$ cat src/rtl/priority_irq_ctrl_pkg.sv
//----------------------------------------------------------------------------
// Module : priority_irq_ctrl_pkg
// Brief  : Shared types, sizes and rotation helpers for priority_irq_ctrl.
// Rev    : 1.0  initial release
//----------------------------------------------------------------------------
`default_nettype none

package priority_irq_ctrl_pkg;

  localparam int N_REQ = 8;
  localparam int IDX_W = $clog2(N_REQ);

  typedef enum logic [1:0] {
    IDLE = 2'd0,
    PEND = 2'd1,
    SVC  = 2'd2
  } state_t;

  // Rotate right: result[i] = v[(i + s) mod N_REQ].
  function automatic logic [N_REQ-1:0] rotr(input logic [N_REQ-1:0] v,
                                            input logic [IDX_W-1:0] s);
    logic [2*N_REQ-1:0] d;
    d = {v, v} >> s;
    return d[N_REQ-1:0];
  endfunction

  function automatic logic [N_REQ-1:0] bitrev(input logic [N_REQ-1:0] v);
    logic [N_REQ-1:0] r;
    for (int i = 0; i < N_REQ; i++) r[i] = v[N_REQ-1-i];
    return r;
  endfunction

endpackage

`default_nettype wire

$ cat src/rtl/priority_irq_ctrl_prio_enc8.sv
//----------------------------------------------------------------------------
// Module : prio_enc8
// Brief  : 8-to-3 active-high priority encoder, highest set bit wins.
// Rev    : 1.0  initial release
//----------------------------------------------------------------------------
`default_nettype none

module prio_enc8
  import priority_irq_ctrl_pkg::*;
(
  input  logic [N_REQ-1:0] in,
  output logic [IDX_W-1:0] idx,
  output logic             valid
);

  always_comb begin
    idx   = '0;
    valid = |in;
    for (int i = 0; i < N_REQ; i++) begin
      if (in[i]) idx = IDX_W'(i);
    end
  end

endmodule

`default_nettype wire

$ cat src/rtl/priority_irq_ctrl.sv
//----------------------------------------------------------------------------
// Module : priority_irq_ctrl
// Brief  : 8-source falling-edge interrupt controller with irq/ack/eoi
//          handshake. Optional macro ROUND_ROBIN_EN enables rotating priority.
// Rev    : 1.0  initial release
//----------------------------------------------------------------------------
`default_nettype none

module priority_irq_ctrl
  import priority_irq_ctrl_pkg::*;
(
  input  logic             clk,
  input  logic             rst_n,
  input  logic [N_REQ-1:0] req_n,
  input  logic             en_n,
  input  logic [N_REQ-1:0] mask,
  input  logic             ack,
  input  logic             eoi,
  output logic             irq,
  output logic [IDX_W-1:0] vec,
  output logic             gs_n,
  output logic             busy,
  output logic [N_REQ-1:0] pending
);

  state_t           state;
  logic [N_REQ-1:0] req_q;
  logic [N_REQ-1:0] cap;
  logic [N_REQ-1:0] clr;
  logic [N_REQ-1:0] avail;
  logic [N_REQ-1:0] enc_in;
  logic [IDX_W-1:0] enc_idx;
  logic             enc_valid;
  logic [IDX_W-1:0] grant;

  assign cap   = req_q & ~req_n & {N_REQ{~en_n}};
  assign clr   = (state == PEND && ack) ? ({{(N_REQ-1){1'b0}}, 1'b1} << vec) : '0;
  assign avail = pending & ~mask;

`ifdef ROUND_ROBIN_EN
  localparam logic [IDX_W-1:0] IDX_MAX = IDX_W'(N_REQ - 1);
  logic [IDX_W-1:0] rr_ptr;

  // rr_ptr sits at rotated bit 0 and is served first; the lowest set rotated
  // bit wins, which the reversal maps onto the highest-bit encoder.
  assign enc_in = bitrev(rotr(avail, rr_ptr));
  assign grant  = (IDX_MAX - enc_idx) + rr_ptr;
`else
  assign enc_in = avail;
  assign grant  = enc_idx;
`endif

  prio_enc8 u_enc (
    .in    (enc_in),
    .idx   (enc_idx),
    .valid (enc_valid)
  );

  always_ff @(posedge clk or negedge rst_n) begin
    if (!rst_n) begin
      req_q   <= '1;
      pending <= '0;
      gs_n    <= 1'b1;
      state   <= IDLE;
      irq     <= 1'b0;
      vec     <= '0;
      busy    <= 1'b0;
`ifdef ROUND_ROBIN_EN
      rr_ptr  <= '0;
`endif
    end else begin
      req_q   <= req_n;
      // A fresh capture on the bit being acked survives the clear.
      pending <= (pending & ~clr) | cap;
      gs_n    <= ~|avail;
      case (state)
        IDLE: begin
          if (!en_n && enc_valid) begin
            vec   <= grant;
            irq   <= 1'b1;
            state <= PEND;
          end
        end
        PEND: begin
          if (ack) begin
            irq   <= 1'b0;
            busy  <= 1'b1;
            state <= SVC;
`ifdef ROUND_ROBIN_EN
            rr_ptr <= vec + 1'b1;
`endif
          end else if (en_n) begin
            irq   <= 1'b0;
            state <= IDLE;
          end
        end
        SVC: begin
          if (eoi) begin
            busy  <= 1'b0;
            state <= IDLE;
          end
        end
        default: begin
          irq   <= 1'b0;
          busy  <= 1'b0;
          state <= IDLE;
        end
      endcase
    end
  end

endmodule

`default_nettype wire
$ cat config.mk
export PLATFORM = ihp-sg13g2
export DESIGN_NAME = priority_irq_ctrl
export DESIGN_NICKNAME = d
export VERILOG_FILES = /design/src/rtl/priority_irq_ctrl_pkg.sv /design/src/rtl/priority_irq_ctrl_prio_enc8.sv /design/src/rtl/priority_irq_ctrl.sv
export SDC_FILE = /design/constraint.sdc
export NUM_CORES = 1
export LEC_CHECK = 0
export BUFFER_PORTS_ARGS = -buffer_cell sg13g2_buf_2
export CORE_AREA = 20 20 83 86
export CTS_CLUSTER_SIZE = 7
export DETAILED_ROUTE_END_ITERATION = 12
export DIE_AREA = 0 0 103 106
export PLACE_DENSITY = 0.83
export SYNTH_ARGS = -nofsm -noshare
export SYNTH_HDL_FRONTEND = slang
export SYNTH_SLANG_ARGS = --single-unit
$ cat constraint.sdc
create_clock -name clk -period 1.3 [get_ports clk]
set_input_delay 0.13 -clock clk [delete_from_list [all_inputs] [get_ports clk]]
set_output_delay 0.13 -clock clk [all_outputs]
set_load 0.03 [all_outputs]
Word level (Yosys, flattened, before mapping)
Cells that the tools add are included.
{"block": "word_totals", "ff_bits": 24, "output_inout_bits": 14, "inputBits": 21}
{"block": "classes", "muxes": 20, "n_reduce_logical": 10, "n_eq_ne": 6, "bitwise_logic": 11, "shift": 1}
{"op": "8-bit AND", "n": 4}
{"op": "8-bit NOT", "n": 3}
{"op": "2-bit two-way mux", "n": 6}
{"op": "3-bit two-way mux", "n": 4}
{"op": "3-bit AND reduction", "n": 3}
{"op": "8-bit two-way mux", "n": 1}
{"op": "8-bit bitwise OR", "n": 1}
{"op": "8-bit OR reduction", "n": 1}
{"op": "1-bit by 3-bit << shifter with 8-bit output (first input constant)", "n": 1}
{"op": "1-bit two-way mux", "n": 6}
{"op": "2-bit != test (second input constant)", "n": 3}
{"op": "1-bit case mux with 3 select lines", "n": 2}
{"op": "2-bit case mux with 3 select lines", "n": 1}
{"op": "3-bit != test (second input constant)", "n": 1}
{"op": "1-bit NOT", "n": 3}
{"op": "2-bit by 1-bit equality test with 1-bit output (second input constant)", "n": 1}
{"op": "2-bit equality test (second input constant)", "n": 1}
{"op": "1-bit logical AND", "n": 2}
{"op": "1-bit zero test", "n": 2}
{"op": "2-bit zero test", "n": 1}
{"op": "2-bit AND reduction", "n": 1}

Logic depth before layout (Yosys ltp)
Gate-level depths: netlist (run 1).
{"block": "logic_depth", "word_depth": 9, "mapped_depth": 4}

By module
A second synthesis (run 1) with hierarchy kept.
{"block": "unflattened", "hier_cells": 114, "area_unflattened_um2": 1981.0}
{"mod": "priority_irq_ctrl", "n_inst": 1, "seq_area_each_um2": 1175.7, "area_each_um2": 1866.7, "cells_per_inst": 102}
{"mod": "prio_enc8", "n_inst": 1, "seq_area_each_um2": 0.0, "area_each_um2": 114.3, "cells_per_inst": 12}

Worst setup path before layout (run 1)
No wires, ideal clock.
{"block": "synth_timing", "path_type": "register -> register", "startpoint": "reg pending[7]", "endpoint": "reg vec[2]", "setup_ps": 123, "arrival_ps": 938, "path_stages_with_launch": 5, "synth_period_minus_slack_ps": 1061, "path_slack_ps": 239, "t_required_ps": 1177, "path_cell_list": "dfrbpq_1 -> nand2b_1 -> nand4_1 -> o21ai_1 -> mux2_1"}
{"block": "synth_via", "elab_chain_cells": 4, "word_cells_on_any_way": 5, "cone_classes": "1 x mux; 1 x bitwise; 3 x reduce/logical"}
{"element": "start, declared", "line_no": "priority_irq_ctrl.sv:23", "rtl": "output logic [N_REQ-1:0] pending"}
{"element": "start signal, assigned", "line_no": "priority_irq_ctrl.sv:74", "rtl": "pending <= (pending & ~clr) | cap;"}
{"element": "8-bit AND *", "line_no": "priority_irq_ctrl.sv:38", "rtl": "assign avail = pending & ~mask;"}
{"element": "8-bit OR reduction", "line_no": "priority_irq_ctrl_prio_enc8.sv:18", "rtl": "valid = |in;"}
{"element": "1-bit logical AND", "line_no": "priority_irq_ctrl.sv:78", "rtl": "if (!en_n && enc_valid) begin"}
{"element": "2-bit AND reduction (no source line)"}
{"element": "end signal, assigned", "line_no": "priority_irq_ctrl.sv:79", "rtl": "vec <= grant;"}
{"element": "end, declared", "line_no": "priority_irq_ctrl.sv:20", "rtl": "output logic [IDX_W-1:0] vec,"}
Every way passes the cells marked *; elsewhere a longest branch is shown, timed or not.
A chain may end at the register's enable or synchronous reset.

Worst setup path in the final report (run 1)
Ends and elaborated chain as after synthesis.

==> flow_summary.yaml, run 1 <==
timing:
  drv_fanout: 0
  setup_tns_ns: 0
  finClkSkew_ns: 0.00497
  slew_headroom: 0.898
  finalCriticalPeriod_ns: 1.10
  period_share: 0.847
  tightest_slew_ns: 0.255
  fmax_mhz: 908
  setup_violations: 0
  fin_hold_ws_ns: 0.0339
  rsz0062_at_grt: "no"
  final-hold-violation-count: 0
  slew_violations: 0
worst_hold_path:
  hold_start: "req_n[7]"
  min_path_type: "input port to register"
  hold_end: "req_q[7]$_DFF_PN1_"
  worst_hold_path.num_cells: 2
final_layout:
  area_growth_pct: 19.6
  antenna_cells: 0
  drive_above_1_share: 0.295
  fin_nets: 169
  final_cell_mix: "39 x buf_2, 24 x dfrbpq_1, 12 x inv_1, 11 x nor3_1"
  fin_util: 0.608
  final_common_cell: "buf_2"
drt:
  wirelength_mm: 3.61
  wire_per_inst_um: 24.7
  drtAntennaViolNets: 0
  vias: 823
  post_drt_via_cell_ratio: 5.64
  first_pass_iters: 3
  drtIter0Drc: 46
  route.detailed.drc: 0
clock_tree:
  max-clock-path-buffers: 2
  cts-root-buf: "buf_2"
  ctsHtreeMaxLevel: 2
  postCtsHoldBufs: 0
  numCtsBuffers: 5
  clkTransAtPathRegs_ns: 0.07
  cts_sinks: 24
  clock_latency_ns: 0.20
  postCtsSetupBuffers: 0
  post_cts_resized: 0
  cts_tree: "built"
floorplan:
  die_h_um: 106
  die_x_um: 103
  start_util: 0.509
  die_area_um2: 10900
  fp-row-count: 16
  nWellTaps: 0
  coreArea_um2: 3770
  io_pins: 35
pwr:
  p_per_area_nw_per_um2: 837
  p_leak_nw: 101
  peakVddDrop_mv: 3.08
critical_path:
  path_class: "register to register"
  r2r_setup_slack_ns: 0.20
  start_kind: "register"
  r2r-start: "pending[7]$_DFF_PN0_"
  crit_path_end_kind: "register"
  reg2regPathDepth: 4
  worstPathArrival_ns: 1.19
  reg2reg_to: "vec[2]$_DFFE_PN0P_"
  cp_max_fo: 4
  worst-endpoint-required_ns: 1.39
global_route:
  grt_pass1_wl_mm: 5.71
  grt_pass1_vias: 885
  grt_overflow: 0
  busiest_layer: "Metal2"
  groute.usage.overall: 0.0497
  metal4_usage: 0
  metal3_usage: 0.0698
  antenna_found_initial: 0
  grt.metal2_usage: 0.140
  grt_max_degree: 9
run_status:
  outcome: "completed"
synth:
  ys_types: 18
  yosysWarnings: 1
  syn_area_per_cell_um2: 18.5
  syn_nets: 125
  ys_seq_area_frac: 0.612
  ys_ff_latch: 24
  synthCells: 104
  synth_area_um2: 1920
placed_design:
  dpl.hpwl_mm: 2.99
  port-buffer-count: 34
  gp_congestion: 0.533
flow_run:
  cap_violations: 0
==> power breakdown <==
group          internal [mW]  switching (mW)  total [mW]
Clock                 0.0771           0.146       0.223
Combinational          0.200           0.258       0.458
Sequential              1.15          0.0926        1.24
==> kinds of logic (layout without fill, tap and decap cells) <==
family          count (synthesis)  in the layout  synth area share
compound gates                 16             16            0.0926
buf+inv                        13             55            0.0378
flops                          24             24             0.612
mux                             3              3            0.0284
simple gates                   48             48             0.229
==> stage by stage <==
step	area [µm²]	total power [mW]	cells	worst slack, ns
2_1_floorplan	1920	1.53	104	0.239
3_3_place_gp	2250	1.70	141	0.244
3_5_place_dp	2250	1.72	141	0.186
4_1_cts	2300	1.94	146	0.197
5_1_grt	2300	2.01	146	0.122
6_report	2300	1.92	146	0.199
==> flip-flops by register name (all words and copies together), names as in the netlist <==
register,cells
vec,3
req_q,8
irq,1
state,2
busy,1
gs_n,1
pending,8
==> how the worst max path moves through the flow <==
stage                               from                  to  slack (ns)  cells after the start
CTS                 pending[7]$_DFF_PN0_  vec[2]$_DFFE_PN0P_        0.20                      4
floorplan           pending[7]$_DFF_PN0_  vec[2]$_DFFE_PN0P_        0.24                      4
detailed placement               mask[6]  vec[2]$_DFFE_PN0P_        0.19                      5
global route        pending[7]$_DFF_PN0_  vec[0]$_DFFE_PN0P_        0.12                      4
finish              pending[7]$_DFF_PN0_  vec[2]$_DFFE_PN0P_        0.20                      4
global placement                 mask[6]  vec[2]$_DFFE_PN0P_        0.24                      5
==> Yosys cell counts <==
cell type,count,share of area
nor4_1,1,0.0057
nand2b_2,3,0.023
nor2b_1,4,0.019
and2_1,4,0.019
nand2b_1,5,0.024
nand3b_1,1,0.0066
inv_1,12,0.034
mux2_1,3,0.028
buf_1,1,0.0038
o21ai_1,7,0.033
dfrbpq_1,24,0.61
nand2_1,9,0.034
a21o_1,9,0.060
or2_2,1,0.0057
nor2_1,4,0.015
nand3_1,3,0.014
nand4_1,2,0.011
nor3_1,11,0.052
==> routing by layer <==
metal	part of all wire	routed length (µm)
Metal2	0.60	2150
Metal3	0.40	1430
Metal5	0	0
Metal4	0.0086	31
==> worst max-delay path, cell delays in order, from the launching register on <==
cell	delay [ns]
dfrbpq_1	0.20
nand2b_1	0.07
nand4_1	0.23
o21ai_1	0.28
mux2_1	0.21
==> layout make-up <==
class	instances	area (µm²)
multi-input combinational	67	671
sequential	24	1180
inverter	12	65.3
fill	215	1480
clock buffer	5	45.4
timing repair buffer	38	337
(Power assumes the default switching activity.)
==> run 2: changes to the inputs <==
==> constraint.sdc (replaced) <==
create_clock -name clk -period 1.1 [get_ports clk]
set_input_delay 0.11 -clock clk [delete_from_list [all_inputs] [get_ports clk]]
set_output_delay 0.11 -clock clk [all_outputs]
set_load 0.03 [all_outputs]
==> flow_summary.yaml, run 2 (synthesis results as in run 1) <==
timing:
  fin_hold_ws_ns: 0.0171
  finClkSkew_ns: 0.00519
  tightest_slew_ns: 0.264
  finalCriticalPeriod_ns: 1.07
  slew_violations: 0
  drv_fanout: 0
  fmax_mhz: 931
  slew_headroom: 0.895
  period_share: 0.976
  setup_tns_ns: 0
  final-hold-violation-count: 0
  setup_violations: 0
critical_path:
  cp_num_buf_inv: 0
  crit_path_end_kind: "register"
  reg2regPathDepth: 4
  startpoint: "pending[3]$_DFF_PN0_"
  slowest_stage: "o21ai_1"
  start_kind: "register"
  path_delay_family: "compound AO/OA/AOI/OAI gates"
  worstSetupEndpoint: "vec[0]$_DFFE_PN0P_"
  reg2reg_to: "vec[0]$_DFFE_PN0P_"
  cpPeakStageDelay_ns: 0.28
  r2r-start: "pending[3]$_DFF_PN0_"
  r2r_setup_slack_ns: 0.03
  cp.depth: 4
  cp_max_fo: 4
  worst-endpoint-required_ns: 1.19
  crit_chain: "nand2b_1 > nand4_1 > o21ai_1 > mux2_1"
  worstPathArrival_ns: 1.17
  path_class: "register to register"
pwr:
  power_mw: 2.29
  p_per_area_nw_per_um2: 958
  combinationalPowerShare: 0.247
  p_seq_frac: 0.641
  pwr-share-clk: 0.112
  internal-power_mw: 1.70
  switching_share: 0.260
  peakVddDrop_mv: 3.73
  power.switching_mw: 0.594
  p_leak_nw: 101
floorplan:
  coreArea_um2: 3770
  fp-row-count: 16
  start_util: 0.509
  nWellTaps: 0
  die_x_um: 103
  die_area_um2: 10900
  die_h_um: 106
  io_pins: 35
clock_tree:
  numCtsBuffers: 5
  clkTransAtPathRegs_ns: 0.06
  cts_tree: "built"
  post_cts_resized: 0
  clock_latency_ns: 0.20
  cts_sinks: 24
  max-clock-path-buffers: 2
  cts-root-buf: "buf_2"
  ctsHtreeMaxLevel: 2
global_route:
  grt_pass1_wl_mm: 5.78
  grt_overflow: 0
  grt_max_degree: 9
  antenna_found_initial: 0
  groute.usage.overall: 0.0505
  grt_pass1_vias: 907
final_layout:
  multi_input_area_um2: 671
  antenna_cells: 0
  area_growth_pct: 24.5
  fillCellCount: 192
  final_area_um2: 2390
  drive_above_1_share: 0.279
  final_cell_mix: "39 x buf_2, 24 x dfrbpq_1, 12 x inv_1, 11 x nor3_1"
  fin_nets: 177
  reg_top3: "pending x8, req_q x8, vec x3"
  seq_area_um2: 1180
  final_common_cell: "buf_2"
  layout.cells.non_filler: 154
drt:
  first_pass_iters: 4
  route.detailed.drc: 0
  drtAntennaViolNets: 0
  vias: 880
  post_drt_via_cell_ratio: 5.71
  drtIter0Drc: 82
  wirelength_mm: 3.75
  wire_per_inst_um: 24.3
worst_hold_path:
  hold_start: "req_n[5]"
  min_path_type: "input port to register"
placed_design:
  dp_cells: 142
  placed_cell_area_um2: 2260
  port-buffer-count: 34
  gp_congestion: 0.525
  dpl.hpwl_mm: 2.98
flow_run:
  cap_violations: 0
run_status:
  outcome: "completed"
[run 2: power by group through the flow]
stage	clock network, mW	registers, mW	logic, mW
6_report	0.256	1.47	0.566
5_1_grt	0.301	1.49	0.606
4_1_cts	0.265	1.47	0.554
3_5_place_dp	0	1.49	0.553
2_1_floorplan	0	1.60	0.210
3_3_place_gp	0	1.47	0.540
[run 2: worst min-delay path by stage]
stage | cells after the start | slack, ns | endpoint
global placement | 2 | 0.23 | req_q[7]$_DFF_PN1_
CTS | 2 | 0.005 | req_q[7]$_DFF_PN1_
detailed placement | 2 | 0.23 | req_q[7]$_DFF_PN1_
floorplan | 1 | 0.16 | req_q[0]$_DFF_PN1_
finish | 2 | 0.02 | req_q[5]$_DFF_PN1_
global route | 2 | 0.0002 | req_q[5]$_DFF_PN1_
[run 2: worst reg2reg max path, stage by stage, from the launching register on]
cell,delay (ns)
dfrbpq_1,0.20
nand2b_1,0.07
nand4_1,0.19
o21ai_1,0.28
mux2_1,0.22
[run 2: layer usage]
metal	GRT usage	wire, µm	up-vias
Metal1	-	-	466
Metal2	0.139	2160	383
Metal3	0.0727	1460	31
Metal4	0	124	0
Metal5	0	0	-
[run 2: per-stage QoR]
step / setup WS (ns) / util
after floorplan: 0.0386 / -
after global placement: 0.125 / 0.598
after detailed placement: 0.0478 / 0.598
after CTS: 0.0422 / 0.610
after global routing: -0.0469 / 0.633
final: 0.0259 / 0.633
[run 2: repair_timing]
item / CTS / global route
hold endpoints to repair: 0 / 4
endpoints found under the setup margin: 0 / 3
hold buffers: 0 / 4
setup buffers: 0 / 3
[run 2: area by class of cell]
cell class	instances	share of cell area
Clock buffer	5	0.0190
Timing Repair Buffer	46	0.181
Multi-Input combinational cell	67	0.281
Sequential cell	24	0.492
Inverter	12	0.0273
==> run 3: changes to the inputs <==
--- a/config.mk
+++ b/config.mk
@@ -10,6 +10,7 @@
 export CTS_CLUSTER_SIZE = 7
 export DETAILED_ROUTE_END_ITERATION = 12
 export DIE_AREA = 0 0 103 106
+export MAX_ROUTING_LAYER = Metal4
 export PLACE_DENSITY = 0.83
 export SYNTH_ARGS = -nofsm -noshare
 export SYNTH_HDL_FRONTEND = slang
==> flow_summary.yaml, run 3 (synthesis results as in run 1) <==
drt:
  post_drt_via_cell_ratio: 5.69
  route.detailed.drc: 0
  drtAntennaViolNets: 0
  wirelength_mm: 3.77
  drtIter0Drc: 81
  first_pass_iters: 4
  vias: 876
  wire_per_inst_um: 24.5
final_layout:
  final_cell_mix: "39 x buf_2, 24 x dfrbpq_1, 12 x inv_1, 11 x nor3_1"
  multi_input_area_um2: 671
  area_growth_pct: 24.5
  fin_nets: 177
  layout.cells.non_filler: 154
  final_area_um2: 2390
  fillCellCount: 192
  final_common_cell: "buf_2"
  antenna_cells: 0
  fin_util: 0.633
  drive_above_1_share: 0.279
  seq_area_um2: 1180
  reg_top3: "pending x8, req_q x8, vec x3"
placed_design:
  port-buffer-count: 34
  dpl.hpwl_mm: 2.98
  placed_cell_area_um2: 2260
  preCtsSetupSlack_ns: 0.0478
  gp_congestion: 0.656
  dp_cells: 142
clock_tree:
  max-clock-path-buffers: 2
  clock_latency_ns: 0.20
  post_cts_resized: 0
  clkTransAtPathRegs_ns: 0.07
  cts_sinks: 24
  ctsHtreeMaxLevel: 2
  numCtsBuffers: 5
  cts_tree: "built"
  cts-root-buf: "buf_2"
floorplan:
  nWellTaps: 0
  fp-row-count: 16
  die_area_um2: 10900
  coreArea_um2: 3770
  die_x_um: 103
  start_util: 0.509
  io_pins: 35
  die_h_um: 106
critical_path:
  worst-endpoint-required_ns: 1.20
  crit_path_end_kind: "register"
  path_class: "register to register"
  start_kind: "register"
  r2r-start: "pending[3]$_DFF_PN0_"
  worstPathArrival_ns: 1.17
  reg2regPathDepth: 4
  startpoint: "pending[3]$_DFF_PN0_"
  cp_max_fo: 4
pwr:
  p_per_area_nw_per_um2: 958
  pwr-share-clk: 0.113
  p_seq_frac: 0.640
  power.switching_mw: 0.593
  power_mw: 2.29
  internal-power_mw: 1.70
  p_leak_nw: 101
  peakVddDrop_mv: 3.73
  switching_share: 0.259
  combinationalPowerShare: 0.247
timing:
  worst_slack_ns: 0.0245
  slew_headroom: 0.890
  tightest_slew_ns: 0.276
  setup_tns_ns: 0
  period_share: 0.978
  fmax_mhz: 930
  slew_violations: 0
  final-hold-violation-count: 0
  setup_violations: 0
  finClkSkew_ns: 0.00595
  fin_hold_ws_ns: 0.0152
  drv_fanout: 0
  finalCriticalPeriod_ns: 1.08
global_route:
  grt_max_degree: 9
  grt_overflow: 0
  antenna_found_initial: 0
  groute.usage.overall: 0.0707
  grt_pass1_vias: 913
  grt_pass1_wl_mm: 5.79
run_status:
  outcome: "completed"
flow_run:
  cap_violations: 0
worst_hold_path:
  hold_start: "req_n[2]"
  worst_hold_path.num_cells: 2
  min_path_type: "input port to register"
run 3: layout make-up:
type | count | share of cell area
clock buffers | 5 | 0.0190
inverters | 12 | 0.0273
multi-input cells | 67 | 0.281
flip-flops and latches | 24 | 0.492
repair buffers | 46 | 0.181
run 3: what timing repair did:
action	in CTS	in global routing
hold buffers	0	4
endpoints found under the setup margin	0	3
setup buffers	0	3
endpoints found under the hold margin	0	4
run 3: worst max-delay path: stages (launching register included):
cell	delay (ns)
dfrbpq_1	0.20
nand2b_1	0.07
nand4_1	0.19
o21ai_1	0.29
mux2_1	0.22
run 3: path summary, 6_finish.rpt:
kind                                   endpoint  slack [ns]
max reg2reg                  vec[0]$_DFFE_PN0P_        0.02
max in group asynchronous        gs_n$_DFF_PN1_        0.68
min reg2reg                pending[5]$_DFF_PN0_        0.31
max                          vec[0]$_DFFE_PN0P_        0.02
min in group asynchronous  pending[5]$_DFF_PN0_        0.12
min                          req_q[2]$_DFF_PN1_        0.02
run 3: power by group through the flow:
stage	Combinational (mW)	Sequential (mW)	Clock (mW)
5_1_grt	0.606	1.49	0.300
2_1_floorplan	0.210	1.60	0
4_1_cts	0.554	1.47	0.265
3_3_place_gp	0.540	1.47	0
3_5_place_dp	0.553	1.49	0
6_report	0.565	1.47	0.258
run 3: metal layers:
layer	routed length [µm]	vias to the layer above	GRT usage
Metal1	-	466	-
Metal2	2140	379	0.134
Metal3	1480	31	0.0757
Metal4	141	0	0
Metal5	0	-	-
